## config.mk

```make
export PLATFORM = asap7
export DESIGN_NAME = fetch_stage
export DESIGN_NICKNAME = d
export VERILOG_FILES = /design/src/rtl/cpu_types_pkg.sv /design/src/rtl/fetch_hold_buf.sv /design/src/rtl/fetch_stage.sv
export SDC_FILE = /design/constraint.sdc
export NUM_CORES = 1
export LEC_CHECK = 0
export BUFFER_PORTS_ARGS = -buffer_cell BUFx2_ASAP7_75t_R
export CORE_UTILIZATION = 56
export CORNER = TC
export CTS_CLUSTER_SIZE = 40
export DETAILED_ROUTE_END_ITERATION = 10
export GPL_TIMING_DRIVEN = 1
export PLACE_DENSITY = 0.84
export SLEW_MARGIN = 25
export SYNTH_ARGS = -nofsm -noshare
export SYNTH_HDL_FRONTEND = slang
export SYNTH_HIERARCHICAL = 1
export SYNTH_MINIMUM_KEEP_SIZE = 0
export SYNTH_SLANG_ARGS = --single-unit
```

## constraint.sdc

```tcl
# times in ps, capacitances in fF
create_clock -name CLK -period 440 [get_ports CLK]
set_clock_uncertainty 20 [all_clocks]
set_input_delay 0 -clock CLK [delete_from_list [all_inputs] [get_ports CLK]]
set_output_delay 0 -clock CLK [all_outputs]
set_load 0.5 [all_outputs]
```

## src/rtl/cpu_types_pkg.sv

```systemverilog
// Shared CPU types: machine word, PC increment and fetch-stage state encoding.
package cpu_types_pkg;

    typedef logic [31:0] word_t;

    // Byte distance between consecutive instruction words.
    localparam word_t WBYTES = 32'd4;

    typedef enum logic [1:0] {
        FETCH  = 2'd0,
        HOLD   = 2'd1,
        HALTED = 2'd2
    } fetch_state_t;

    // Increment that sticks at all-ones instead of wrapping.
    function automatic word_t sat_inc(input word_t v);
        return (v == '1) ? v : v + 32'd1;
    endfunction

endpackage

```

## src/rtl/fetch_hold_buf.sv

```systemverilog
// One-entry buffer keeping an instruction (and its PC+4) that arrived while
// IF/ID was stalled, so it can be delivered once the stall releases.
module fetch_hold_buf
    import cpu_types_pkg::*;
(
    input  logic  CLK,
    input  logic  RST,
    input  logic  load,
    input  logic  clear,
    input  word_t instr_in,
    input  word_t pc_in,
    output word_t hold_instr,
    output word_t hold_pc,
    output logic  valid
);

    // Clear wins over load: a discarded entry must never be delivered.
    always_ff @(posedge CLK) begin
        if (RST || clear) begin
            hold_instr <= '0;
            hold_pc    <= '0;
            valid      <= 1'b0;
        end else if (load) begin
            hold_instr <= instr_in;
            hold_pc    <= pc_in;
            valid      <= 1'b1;
        end
    end

endmodule

```

## src/rtl/fetch_stage.sv

```systemverilog
// Instruction-fetch stage: owns the PC, the icache read handshake and the
// IF/ID enable/flush controls. Optional performance counters are built when
// FETCH_PERF_EN is defined (fetch_count / bubble_count outputs).
module fetch_stage
    import cpu_types_pkg::*;
#(
    parameter word_t PC_INIT = 32'h0000_0000
) (
    input  logic  CLK,
    input  logic  RST,
    input  logic  stall,
    input  logic  redirect,
    input  word_t redirect_pc,
    input  logic  halt,
    input  logic  ihit,
    input  word_t imemload,
    output logic  imemREN,
    output word_t imemaddr,
    output word_t instruction_out,
    output word_t pcout_out,
    output logic  ifid_enable,
    output logic  ifid_flush
`ifdef FETCH_PERF_EN
   ,output word_t fetch_count,
    output word_t bubble_count
`endif
);

    fetch_state_t state, state_n;
    word_t        pc, pc_n, pc_plus4;
    logic         buf_load, buf_clear, buf_valid;
    word_t        hold_instr, hold_pc;

    assign pc_plus4 = pc + WBYTES;   // modulo 2^32, FFFFFFFC wraps to 0

    fetch_hold_buf u_hold_buf (
        .CLK        (CLK),
        .RST        (RST),
        .load       (buf_load),
        .clear      (buf_clear),
        .instr_in   (imemload),
        .pc_in      (pc_plus4),
        .hold_instr (hold_instr),
        .hold_pc    (hold_pc),
        .valid      (buf_valid)
    );

    // Next PC/state: redirect beats halt, halt beats the stall/ihit rules.
    always_comb begin
        state_n   = state;
        pc_n      = pc;
        buf_load  = 1'b0;
        buf_clear = 1'b0;
        case (state)
            FETCH, HOLD: begin
                if (redirect) begin
                    pc_n      = redirect_pc;
                    state_n   = FETCH;
                    buf_clear = 1'b1;
                end else if (halt) begin
                    state_n = HALTED;
                end else if (state == FETCH) begin
                    if (ihit) begin
                        pc_n = pc_plus4;
                        if (stall) begin
                            buf_load = 1'b1;
                            state_n  = HOLD;
                        end
                    end
                end else if (!stall) begin
                    state_n   = FETCH;
                    buf_clear = 1'b1;
                end
            end
            HALTED:  state_n = HALTED;
            default: state_n = FETCH;
        endcase
    end

    // PC and state registers.
    always_ff @(posedge CLK) begin
        if (RST) begin
            pc    <= PC_INIT;
            state <= FETCH;
        end else begin
            pc    <= pc_n;
            state <= state_n;
        end
    end

    // Icache request and IF/ID controls; everything is forced low in reset.
    always_comb begin
        imemREN         = 1'b0;
        imemaddr        = '0;
        instruction_out = '0;
        pcout_out       = '0;
        ifid_enable     = 1'b0;
        ifid_flush      = 1'b0;
        if (!RST) begin
            imemaddr = pc;
            case (state)
                FETCH: begin
                    imemREN = 1'b1;
                    if (ihit) begin
                        if (!stall) begin
                            instruction_out = imemload;
                            pcout_out       = pc_plus4;
                            ifid_enable     = 1'b1;
                        end
                    end else if (!stall) begin
                        ifid_enable = 1'b1;
                        ifid_flush  = 1'b1;
                    end
                end
                HOLD: begin
                    instruction_out = buf_valid ? hold_instr : '0;
                    pcout_out       = buf_valid ? hold_pc : '0;
                    ifid_enable     = !stall;
                end
                default: ;
            endcase
            // Squash the wrong-path slot; any ihit data this cycle is dropped.
            if (redirect && state != HALTED) begin
                instruction_out = '0;
                pcout_out       = '0;
                ifid_enable     = 1'b1;
                ifid_flush      = 1'b1;
            end
        end
    end

`ifdef FETCH_PERF_EN
    // Saturating counters of delivered instructions and inserted bubbles.
    always_ff @(posedge CLK) begin
        if (RST) begin
            fetch_count  <= '0;
            bubble_count <= '0;
        end else begin
            if (ifid_enable && !ifid_flush) fetch_count <= sat_inc(fetch_count);
            if (ifid_flush) bubble_count <= sat_inc(bubble_count);
        end
    end
`endif

endmodule

```

### Yosys cells after proc, flatten, opt, wreduce, memory -nomap -nowiden

Cells that the tools add are included.

* bits in registers: 99
* output and inout port bits: 99
* word-level logic and storage cells: 66

* $add $sub $neg: 1
* equal/unequal tests: 7
* muxes and demuxes: 44
* reduce and logical (&&, ||, !) cells: 9

Operators by type and width (number)
* 32-bit 2-to-1 mux: 15
* 32-bit one-hot mux with 2 select lines: 2
* 32-bit by 3-bit adder with 32-bit output, second input constant: 1
* 1-bit 2-to-1 mux: 19
* 5-bit inequality test, second input constant: 3
* 2-bit 2-to-1 mux: 6
* 2-bit inequality test, second input constant: 2
* 2-bit one-hot mux with 2 select lines: 1
* 4-bit AND reduction: 1
* 2-bit nonzero test: 2
* 3-bit AND reduction: 1
* 2-bit by 1-bit equality test with 1-bit output, second input constant: 1
* 2-bit equality test, second input constant: 1
* 2-bit zero test: 1
* 1-bit one-hot mux with 2 select lines: 1
* 2-bit OR reduction: 1
* 1-bit logical AND: 1
* 1-bit zero test: 1
* 1-bit logical OR: 1

### Depth between registers and ports, before layout

Gate-level depths: netlist of the first run.

* depth in word-level cells: 6
* mapped depth: 9
* depth with buffers taken out: 7

### Modules after synthesis

Netlist of the first run, hierarchy kept.

Modules (own cells, without submodules)
* fetch_stage: times used 1, cells an instance 488, area each 53.377 sq um, seq. area each 9.914 sq um
* fetch_hold_buf: times used 1, cells an instance 345, area each 42.384 sq um, seq. area each 18.954 sq um

### Least setup slack after synthesis of the first run

Ideal clock, no wire load.

* path type: register to register
* start: register pc[2]
* end: register u_hold_buf.hold_pc[31]
* setup time: 17.6 ps
* data arrival time: 372.4 ps
* data required time: 402.4 ps
* slack: 30.0 ps
* stages on the path, launching flop included: 10
* buffers on the path: 2
* cell sequence: DFFHQNx1 BUFx4f OR5x1 OR4x1 BUFx3 OR4x1 OR3x1 XOR2x2 AND2x2 OA21x2

* word-level cells in the longest chain between the ends: 1

Ends and longest elaborated chain
* start: declaration: RTL line fetch_stage.sv:30 `word_t pc, pc_n, pc_plus4;`
* start signal: assignment: RTL line fetch_stage.sv:86 `pc <= pc_n;`
* 32-bit by 3-bit adder with 32-bit output: RTL line fetch_stage.sv:34 `assign pc_plus4 = pc + WBYTES;`
* named net pc_plus4[31]: RTL line fetch_stage.sv:30
* end signal: assignment: RTL line fetch_hold_buf.sv:25 `hold_pc <= pc_in;`
* end: declaration: RTL line fetch_hold_buf.sv:13 `output word_t hold_pc,`

The timed path passes the listed nets, and every way through them passes these cells.
A chain may end at the register's enable or synchronous reset.

### Worst setup path after layout of the first run

* start: register pc[13]
* end: output pcout_out[23]

* word-level cells in the longest chain between the ends: 6

Ends and longest elaborated chain
* 32-bit by 3-bit adder with 32-bit output: RTL line fetch_stage.sv:34
* named net pc_plus4[23]: RTL line fetch_stage.sv:30
* 32-bit 2-to-1 mux: RTL line fetch_stage.sv:105 `if (!stall) begin`
* 32-bit 2-to-1 mux: RTL line fetch_stage.sv:104 `if (ihit) begin`
* 32-bit one-hot mux with 2 select lines: RTL line fetch_stage.sv:101 `case (state)`
* 32-bit 2-to-1 mux: RTL line fetch_stage.sv:123 `if (redirect && state != HALTED) begin`
* 32-bit 2-to-1 mux: RTL line fetch_stage.sv:99 `if (!RST) begin`
* end: declaration: RTL line fetch_stage.sv:20 `output word_t pcout_out,`

The timed path passes the listed nets, and every way through them passes these cells.

==> results_dict.tcl, run 1 <==
set metrics [dict create \
    dp_cells 1043 \
    fin_nets 1265 \
    vdd_ir_drop_max_mv 1.823 \
    drive_gt1_share_pct 56.89 \
    cp_max_fo 8 \
    drc 0 \
    grt_pass1_wl_um 3855 \
    yosysSeqAreaShare_pct 30.15 \
    final_cells 1293 \
    wl_um 2494 \
    synth_warnings 33 \
    drtAntennaViolNets 0 \
    setup_viol 0 \
    relSlewSlack_pct 46.93 \
    drv_slew 0 \
    synth_cells 833 \
    die_height_um 15.08 \
    cp.arrival_ps 411 \
    synth_top_cell_area_share_pct 30.15 \
    numCtsBuffers 9 \
    power.leakage_nw 128.6 \
    hold_viol 0 \
    setup-tns-final_ps 0 \
    syn_to_final_growth_pct 30.85 \
    path_clk_slew_ps 29 \
    pre_cts_slack_ps 43.90 \
    mappedNetlistArea_um2 95.76 \
    final_util_pct 74.29 \
    dp_hpwl_um 1475 \
    gp_congestion 0.5638 \
    cts_tree "built" \
    hold_ws_ps 3.235 \
    drv_cap 0 \
    critPathLaunchType "flop" \
    initial_core_util_pct 56.78 \
    clockBufferDepth 2 \
    worst_pin_slew_ps 169.8 \
    clock-sinks 99 \
    power.density_mw_per_mm2 4761 \
    ios 169 \
    synth_cell_type_count 31 \
    drt_pre_antenna_iters 4 \
    dieArea_um2 227.3 \
    io_buffers 168 \
    synth_top_cell_by_area "DFFHQNx1" \
    postSynthAreaPerCell_um2 0.1150 \
    drt_iter0_drc 354 \
    fin_crit_ps 430.7 \
    clock.fmax_mhz 2322 \
    crit_required_ps 420 \
    n_antenna_cell 0 \
    viasPerCell 6.902 \
    hold_class "input port to flop" \
    die_x_um 15.08 \
    clock_latency_ps 67 \
    cts_root_buf "BUFx4" \
    globalRouteTotalUtil_pct 12.84 \
    cp_slowest_cell "DFFHQNx1" \
    fp-row-count 48 \
    fin_crit_sh_pct 97.89 \
    ys_ff_latch 99 \
    grt_max_degree 130 \
    gr-total-overflow 0 \
    drt-wirelength-per-cell_um 1.929 \
    h-tree-depth 3 \
    first_global_vias 8210 \
    synth.area.top_cells "DFFHQNx1 30%, AND2x2 11%, NOR2x1 9.6%" \
    cp_slowest_stage_delay_ps 68 \
    endpoint_kind "output port" \
    synthesis.nets 903 \
    status "complete, no violations" \
    crit_type "flop to output port" \
    path_cells "OR2x2 -> OR5x1 -> OR3x2 -> OR3x1 -> XNOR2x2 -> AO32x1 -> BUFx2" \
    vias 8924 \
    worst_slack_ps 9.298 \
    rsz0062_at_grt "false" \
    coreArea_um2 168.7 \
]
-- critical path, delay by kind of cell, from the launching register on --
family	cells	cell delay [ps]
simple gates	4	194
flops	1	68
xor+xnor	1	30
compound gates	1	30
buf+inv	1	21
-- registers in the layout, indices dropped and copies added, names as in the netlist --
| signal | cells |
|---|---|
| u_hold_buf/hold_pc | 32 |
| u_hold_buf/hold_instr | 32 |
| pc | 32 |
| state | 2 |
| u_hold_buf/valid | 1 |
-- cell usage after synthesis, drive strengths merged --
cell type,instances
OA21,71
AND3,10
NAND2,19
OR3,26
XNOR2,21
AO22,4
OR5,2
DFFHQN,99
OA211,10
INV,98
OAI22,5
OR2,9
AOI211,1
AND2,124
OR4,7
NOR3,2
XOR2,5
AO32,69
BUF,74
AOI21,9
AND4,8
AND5,1
AO21,48
NOR2,105
OAI21,3
AO221,2
NAND3,1
-- worst paths after layout --
check	start	end	slack (ps)	cells after the start
max reg2reg	pc[23]	pc[31]	58	8
min reg2reg	u_hold_buf/valid	u_hold_buf/valid	49	2
min	imemload[18]	u_hold_buf/hold_instr[18]	3	6
max	pc[13]	pcout_out[23]	9	7
-- where the power goes --
group,internal [W],total [W],switching (W)
Combinational,0.0000789,0.000151,0.0000715
Clock,0.0000724,0.000161,0.0000883
Sequential,0.000276,0.000285,0.00000929
-- cells by family (layout without fill, tap and decap cells) --
kind of cell	Yosys count	in the layout	synth area share, %
AND/OR/NAND/NOR	314	314	29.23
buffers and inverters	172	536	11.43
AO/OA/AOI/OAI	222	222	24.83
XOR/XNOR	26	26	4.354
flip-flops	99	99	30.15
-- final cells by class --
| type | count | area, µm² |
|---|---|---|
| Fill cell | 777 | 43.36 |
| Timing Repair Buffer | 425 | 31.65 |
| Inverter | 98 | 4.287 |
| Multi-Input combinational cell | 562 | 55.97 |
| Clock buffer | 12 | 1.633 |
| Clock inverter | 1 | 0.07290 |
| Tap cell | 96 | 2.799 |
| Sequential cell | 99 | 28.88 |
-- metrics by stage --
step                      power [W]  instance area [µm²]
after floorplan           0.0003871                95.76
after global placement    0.0004103                106.1
after detailed placement  0.0004108                106.1
after CTS                 0.0005899                123.8
after global routing      0.0006098                125.3
final                     0.0005966                125.3
-- cells in the final DEF (no fill, tap or decap), types with 19 or more instances in the layout --
| cell type | count |
|---|---|
| XNOR2x2 | 21 |
| OR3x1 | 25 |
| AND2x2 | 124 |
| NAND2x1 | 19 |
| INVx1 | 98 |
| NOR2x1 | 105 |
| BUFx2 | 396 |
| DFFHQNx1 | 98 |
| AO32x1 | 69 |
| AO21x1 | 48 |
| OA21x2 | 71 |
| BUFx3 | 27 |
-- repair_timing --
action,in CTS,in global routing
setup buffers,5,5
pin swaps,1,3
resized for setup,2,1
setup endpoints to repair,4,3
hold buffers,213,14
endpoints found under the hold margin,66,14
-- metal layers --
metal	vias up	track usage [%]	share of wire (%)	routed length, µm
M1	3513	-	-	-
M2	4601	29.34	34	847
M3	685	25.37	48	1209
M4	121	3.480	13	329
M5	4	4.366	4.3	106
M6	0	0	0.040	1
M7	-	0	0	0
Note: power is estimated with default switching activity, not from simulation.
==> run 2, diff against run 1 <==
--- a/config.mk
+++ b/config.mk
@@ -5,8 +5,9 @@
 export SDC_FILE = /design/constraint.sdc
 export NUM_CORES = 1
 export LEC_CHECK = 0
+export ABC_AREA = 1
 export BUFFER_PORTS_ARGS = -buffer_cell BUFx2_ASAP7_75t_R
-export CORE_UTILIZATION = 56
+export CORE_UTILIZATION = 57
 export CORNER = TC
 export CTS_CLUSTER_SIZE = 40
 export DETAILED_ROUTE_END_ITERATION = 10
==> results_dict.tcl, run 2 <==
set metrics [dict create \
    setup_viol 0 \
    cp-startpoint "pc[2]" \
    reg2reg_slack_ps 31 \
    top_regs "pc x32, u_hold_buf/hold_instr x32, u_hold_buf/hold_pc x32" \
    wl_um 2867 \
    layout_common_cells "478 x BUFx2, 212 x NAND2x1, 99 x DFFHQNx1, 98 x AOI21x1, 91 x NOR2x1" \
    viasPerCell 6.751 \
    synth_warnings 33 \
    syn_to_final_growth_pct 33.37 \
    first_global_vias 9132 \
    dp_hpwl_um 1642 \
    hold_ws_ps -1.432 \
    wl_m3_um 1463 \
    path_clk_slew_ps 35 \
    r2r_cells 7 \
    ys_ff_latch 99 \
    synth_compound_area_share_pct 23.83 \
    wl_m2_um 946 \
    fin_crit_ps 413.4 \
    coreArea_um2 183.7 \
    clockBufferDepth 2 \
    synthesis.nets 988 \
    synthXorXnorAreaFrac_pct 2.555 \
    die_x_um 15.68 \
    vias 9876 \
    synth-simple-area-share_pct 36.55 \
    drt_pre_antenna_iters 4 \
    drc 0 \
    synth_top_cell_area_share_pct 27.06 \
    power.density_mw_per_mm2 4838 \
    hold_class "input port to flop" \
    violations "hold timing" \
    top_layer_used "M5" \
    wl_m4_um 321 \
    synthAdderAreaFrac_pct 0 \
    grt_max_degree 65 \
    layout_commonest_cell "BUFx2" \
    synth.area.top_cells "DFFHQNx1 27%, NAND2x1 17%, AOI21x1 11%" \
    synth_comb_area_leader "simple AND/OR/NAND/NOR gates" \
    fin_nets 1428 \
    rsz0062_at_grt "false" \
    die_height_um 15.68 \
    mappedNetlistArea_um2 106.7 \
    synth_commonest_cells "212 x NAND2x1, 99 x DFFHQNx1, 98 x AOI21x1, 91 x NOR2x1, 90 x INVx1" \
    worst_pin_slew_ps 169.8 \
    yosysMostFrequentCell "NAND2x1" \
    pre_cts_slack_ps 57.93 \
    setup-tns-final_ps 0 \
    relSlewSlack_pct 46.93 \
    drt_iter0_drc 199 \
    cp_max_fo 7 \
    status "finished with violations" \
    r2r_start "state[1]" \
    worst_slack_ps 26.58 \
    synthFlopType "DFFHQNx1" \
    n_antenna_cell 0 \
    ios 169 \
    critPathLaunchType "flop" \
    fin_area_um2 142.3 \
    placed_area_um2 116.9 \
    h-tree-depth 3 \
    postSynthAreaPerCell_um2 0.1162 \
    drive_gt1_share_pct 46.44 \
    globalRouteTotalUtil_pct 13.13 \
    dieArea_um2 245.9 \
    cts_root_buf "BUFx4" \
    cp.arrival_ps 393 \
    clock.fmax_mhz 2419 \
    grt_pass1_wl_um 4233 \
    drt-wirelength-per-cell_um 1.960 \
    fin_crit_sh_pct 93.96 \
    clock-sinks 99 \
    vdd_ir_drop_max_mv 2.912 \
    p_total_w 0.0006885 \
    cts_tree "built" \
    initial_core_util_pct 58.08 \
    drv_cap 0 \
    power.leakage_nw 132.9 \
    crit_type "flop to output port" \
    gr-total-overflow 0 \
    drtAntennaViolNets 0 \
    synth_top_cell_by_area "DFFHQNx1" \
    io_buffers 168 \
    rr_endpoint "pc[6]" \
    endpoint_kind "output port" \
    numCtsBuffers 9 \
    drv_slew 0 \
    crit_required_ps 420 \
    yosysSeqAreaShare_pct 27.06 \
    synth_cell_type_count 31 \
    synth_cells 918 \
    async_reset_ff_share_pct 0 \
    crit_path_end "pcout_out[26]" \
    gp_congestion 0.5589 \
    hold_viol 6 \
    clock_latency_ps 69 \
    fp-row-count 50 \
]
==> run 2: timing repair <==
item / 4_1_cts / 5_1_grt
setup buffers: 0 / 0
endpoints found under the setup margin: 0 / 9
hold buffers: 234 / 75
hold endpoints to repair: 66 / 53
gates resized for setup: 0 / 1
==> run 2: per-stage QoR <==
step	util, %	std cells
floorplan	-	918
global placement	63.60	1138
detailed placement	63.61	1138
CTS	74.45	1388
global route	77.46	1463
finish	77.46	1463
==> run 2: cell type report <==
class                           instances  area, µm²
Tap cell                              100      2.916
Clock inverter                          3     0.5540
Inverter                               93      4.155
Sequential cell                        99      28.87
Fill cell                             773      41.41
Clock buffer                           13      2.304
Multi-Input combinational cell        664      67.21
Timing Repair Buffer                  491      36.29
==> run 2: critical path, cell delays in order, from the launching register on <==
cell and delay, ps:
DFFHQNx1 85, NOR2x2 32, NAND2x2 40, NOR2x2 38, NAND3x1 40, NAND2x1 27, NAND3x1 20, AOI21x1 14
BUFx2 26
==> run 2: cell families (layout without fill, tap and decap cells) <==
kind of cell,after synthesis,after routing
buf+inv,155,600
xor+xnor,17,17
simple gates,424,424
flops,99,99
compound gates,223,223
==> run 2: per-layer routing <==
metal  vias up  track usage (%)
M7           -                0
M6           0                0
M5           0            4.683
M4         143            2.918
M3         808            27.33
M2        5098            28.71
M1        3827                -
==> run 2: worst min-delay path by stage <==
| stage | from | end | cells past startpoint |
|---|---|---|---|
| after floorplan | imemload[0] | u_hold_buf/hold_instr[0] | 2 |
| after global placement | imemload[11] | u_hold_buf/hold_instr[11] | 3 |
| after detailed placement | imemload[2] | u_hold_buf/hold_instr[2] | 3 |
| after CTS | redirect_pc[5] | pc[5] | 5 |
| after global routing | redirect | u_hold_buf/hold_instr[23] | 6 |
| final | redirect | u_hold_buf/hold_instr[23] | 6 |
==> run 2: power breakdown <==
part / total, W / internal (W) / switching (W) / leakage (nW)
logic: 0.000179 / 0.0000864 / 0.0000925 / 107
clock network: 0.000216 / 0.000112 / 0.000104 / 3.72
registers: 0.000294 / 0.000278 / 0.0000155 / 21.9
total: 0.000688 / 0.000477 / 0.000212 / 133
==> run 3, diff against run 2 <==
--- a/config.mk
+++ b/config.mk
@@ -6,7 +6,7 @@
 export NUM_CORES = 1
 export LEC_CHECK = 0
 export ABC_AREA = 1
-export BUFFER_PORTS_ARGS = -buffer_cell BUFx2_ASAP7_75t_R
+export BUFFER_PORTS_ARGS = -buffer_cell BUFx4_ASAP7_75t_R
 export CORE_UTILIZATION = 57
 export CORNER = TC
 export CTS_CLUSTER_SIZE = 40
==> results_dict.tcl, run 3 (synthesized netlist as in run 2, its figures left out) <==
set metrics [dict create \
    status "complete, no violations" \
    wl_m3_um 1355 \
    viasPerCell 6.734 \
    fin_nets 1393 \
    reg2reg_slack_ps 16 \
    grt_max_degree 65 \
    worst_pin_slew_ps 176.5 \
    hold_class "input port to flop" \
    wl_um 2723 \
    cts_root_buf "BUFx4" \
    swShare_pct 31.60 \
    drc 0 \
    fp-row-count 50 \
    initial_core_util_pct 58.08 \
    power.density_mw_per_mm2 4587 \
    n_antenna_cell 0 \
    wl_m2_um 916 \
    hold_viol 0 \
    drtAntennaViolNets 0 \
    crit_required_ps 478 \
    comb_power_share_pct 27.8 \
    cts_setup_buffers 0 \
    globalRouteTotalUtil_pct 13.10 \
    path_clk_slew_ps 33 \
    rsz0062_at_grt "false" \
    clkPwrFrac_pct 27.7 \
    ios 169 \
    clockBufferDepth 2 \
    dp_cells 1139 \
    vdd_ir_drop_max_mv 2.564 \
    h-tree-depth 3 \
    clock_latency_ps 69 \
    p_int_w 0.0004515 \
    setup-tns-final_ps 0 \
    layout_commonest_cell "BUFx2" \
    drt_pre_antenna_iters 4 \
    crit_type "flop to flop" \
    first_global_vias 8903 \
    drt-wirelength-per-cell_um 1.907 \
    power.leakage_nw 141.9 \
    final_cells 1428 \
    cts_tree "built" \
    setup_viol 0 \
    syn_to_final_growth_pct 34.93 \
    clock-sinks 99 \
    dp_hpwl_um 1662 \
    gr-total-overflow 0 \
    numCtsBuffers 9 \
    vias 9616 \
    relSlewSlack_pct 44.84 \
    grt_pass1_wl_um 4203 \
    die_height_um 15.68 \
    fin_crit_ps 424.1 \
    layout_common_cells "273 x BUFx2, 212 x NAND2x1, 177 x BUFx4, 99 x DFFHQNx1, 98 x AOI21x1" \
    io_buffers 168 \
    clock.fmax_mhz 2358 \
    die_x_um 15.68 \
    switchingPower_w 0.0002087 \
    drv_slew 0 \
    drive_gt1_share_pct 44.95 \
    fin_crit_sh_pct 96.40 \
    cp.arrival_ps 462 \
    endpoint_kind "flop" \
    coreArea_um2 183.7 \
    gp_congestion 0.5580 \
    critPathLaunchType "flop" \
    top_layer_used "M5" \
    dieArea_um2 245.9 \
    top_regs "pc x32, u_hold_buf/hold_instr x32, u_hold_buf/hold_pc x32" \
    wl_m4_um 321 \
    sequentialPowerShare_pct 44.5 \
    drv_cap 0 \
    cp_max_fo 20 \
    drt_iter0_drc 171 \
]
## run 3: power by group through the flow
stage	Combinational, W	Sequential [W]	Clock [W]
floorplan	0.000109	0.000302	0
global placement	0.000143	0.000305	0
detailed placement	0.000144	0.000305	0
CTS	0.000174	0.000294	0.000182
global route	0.000191	0.000294	0.000190
finish	0.000184	0.000294	0.000183
## run 3: worst paths after layout
check                           cells after the start        startpoint                  endpoint
worst min register to register                      1  u_hold_buf/valid          u_hold_buf/valid
worst max register to register                     10          state[1]                    pc[19]
worst min-delay path                                7       imemload[7]  u_hold_buf/hold_instr[7]
worst max-delay path                               10          state[1]                    pc[19]
## run 3: cell type report
type                       instances  area (µm²)
clock buffer                      12       1.677
multi-input combinational        664       67.21
clock inverter                     4      0.4374
tap                              100       2.916
inverter                          93       4.141
sequential                        99       28.87
fill                             830       39.75
timing repair buffer             456       38.71
## run 3: per-stage QoR
| stage | area (µm²) | setup WS, ps | power [W] | hold slack (ps) | utilization [%] |
|---|---|---|---|---|---|
| 2_1_floorplan | 106.7 | 125.0 | 0.0004107 | -13.02 | - |
| 4_1_cts | 141.1 | 25.79 | 0.0006495 | -34.50 | 76.82 |
| 3_5_place_dp | 121.9 | 45.80 | 0.0004488 | 13.93 | 66.35 |
| 6_report | 144.0 | 15.85 | 0.0006603 | 1.345 | 78.37 |
| 5_1_grt | 144.0 | 8.031 | 0.0006756 | -0.08937 | 78.37 |
| 3_3_place_gp | 121.9 | 50.85 | 0.0004483 | 13.62 | 66.35 |
## run 3: repair_timing
item / 4_1_cts / 5_1_grt
hold endpoints to repair: 66 / 45
gates resized for setup: 1 / 0
hold buffers: 234 / 39
setup endpoints to repair: 9 / 0
## run 3: layer usage
metal  vias to the layer above  GRT usage (%)
M7                           -              0
M6                           0              0
M5                           0          3.983
M4                         134          3.431
M3                         694          27.04
M2                        5030          29.04
M1                        3758              -
## run 3: critical path, stage by stage (launching register included)
cell	delay (ps)
DFFHQNx1	86
AND3x1	87
AOI21x1	27
NOR2x1	14
BUFx3	53
OA21x2	35
BUFx2	19
OAI21x1	10
BUFx2	24
NAND2x1	9
BUFx2	20
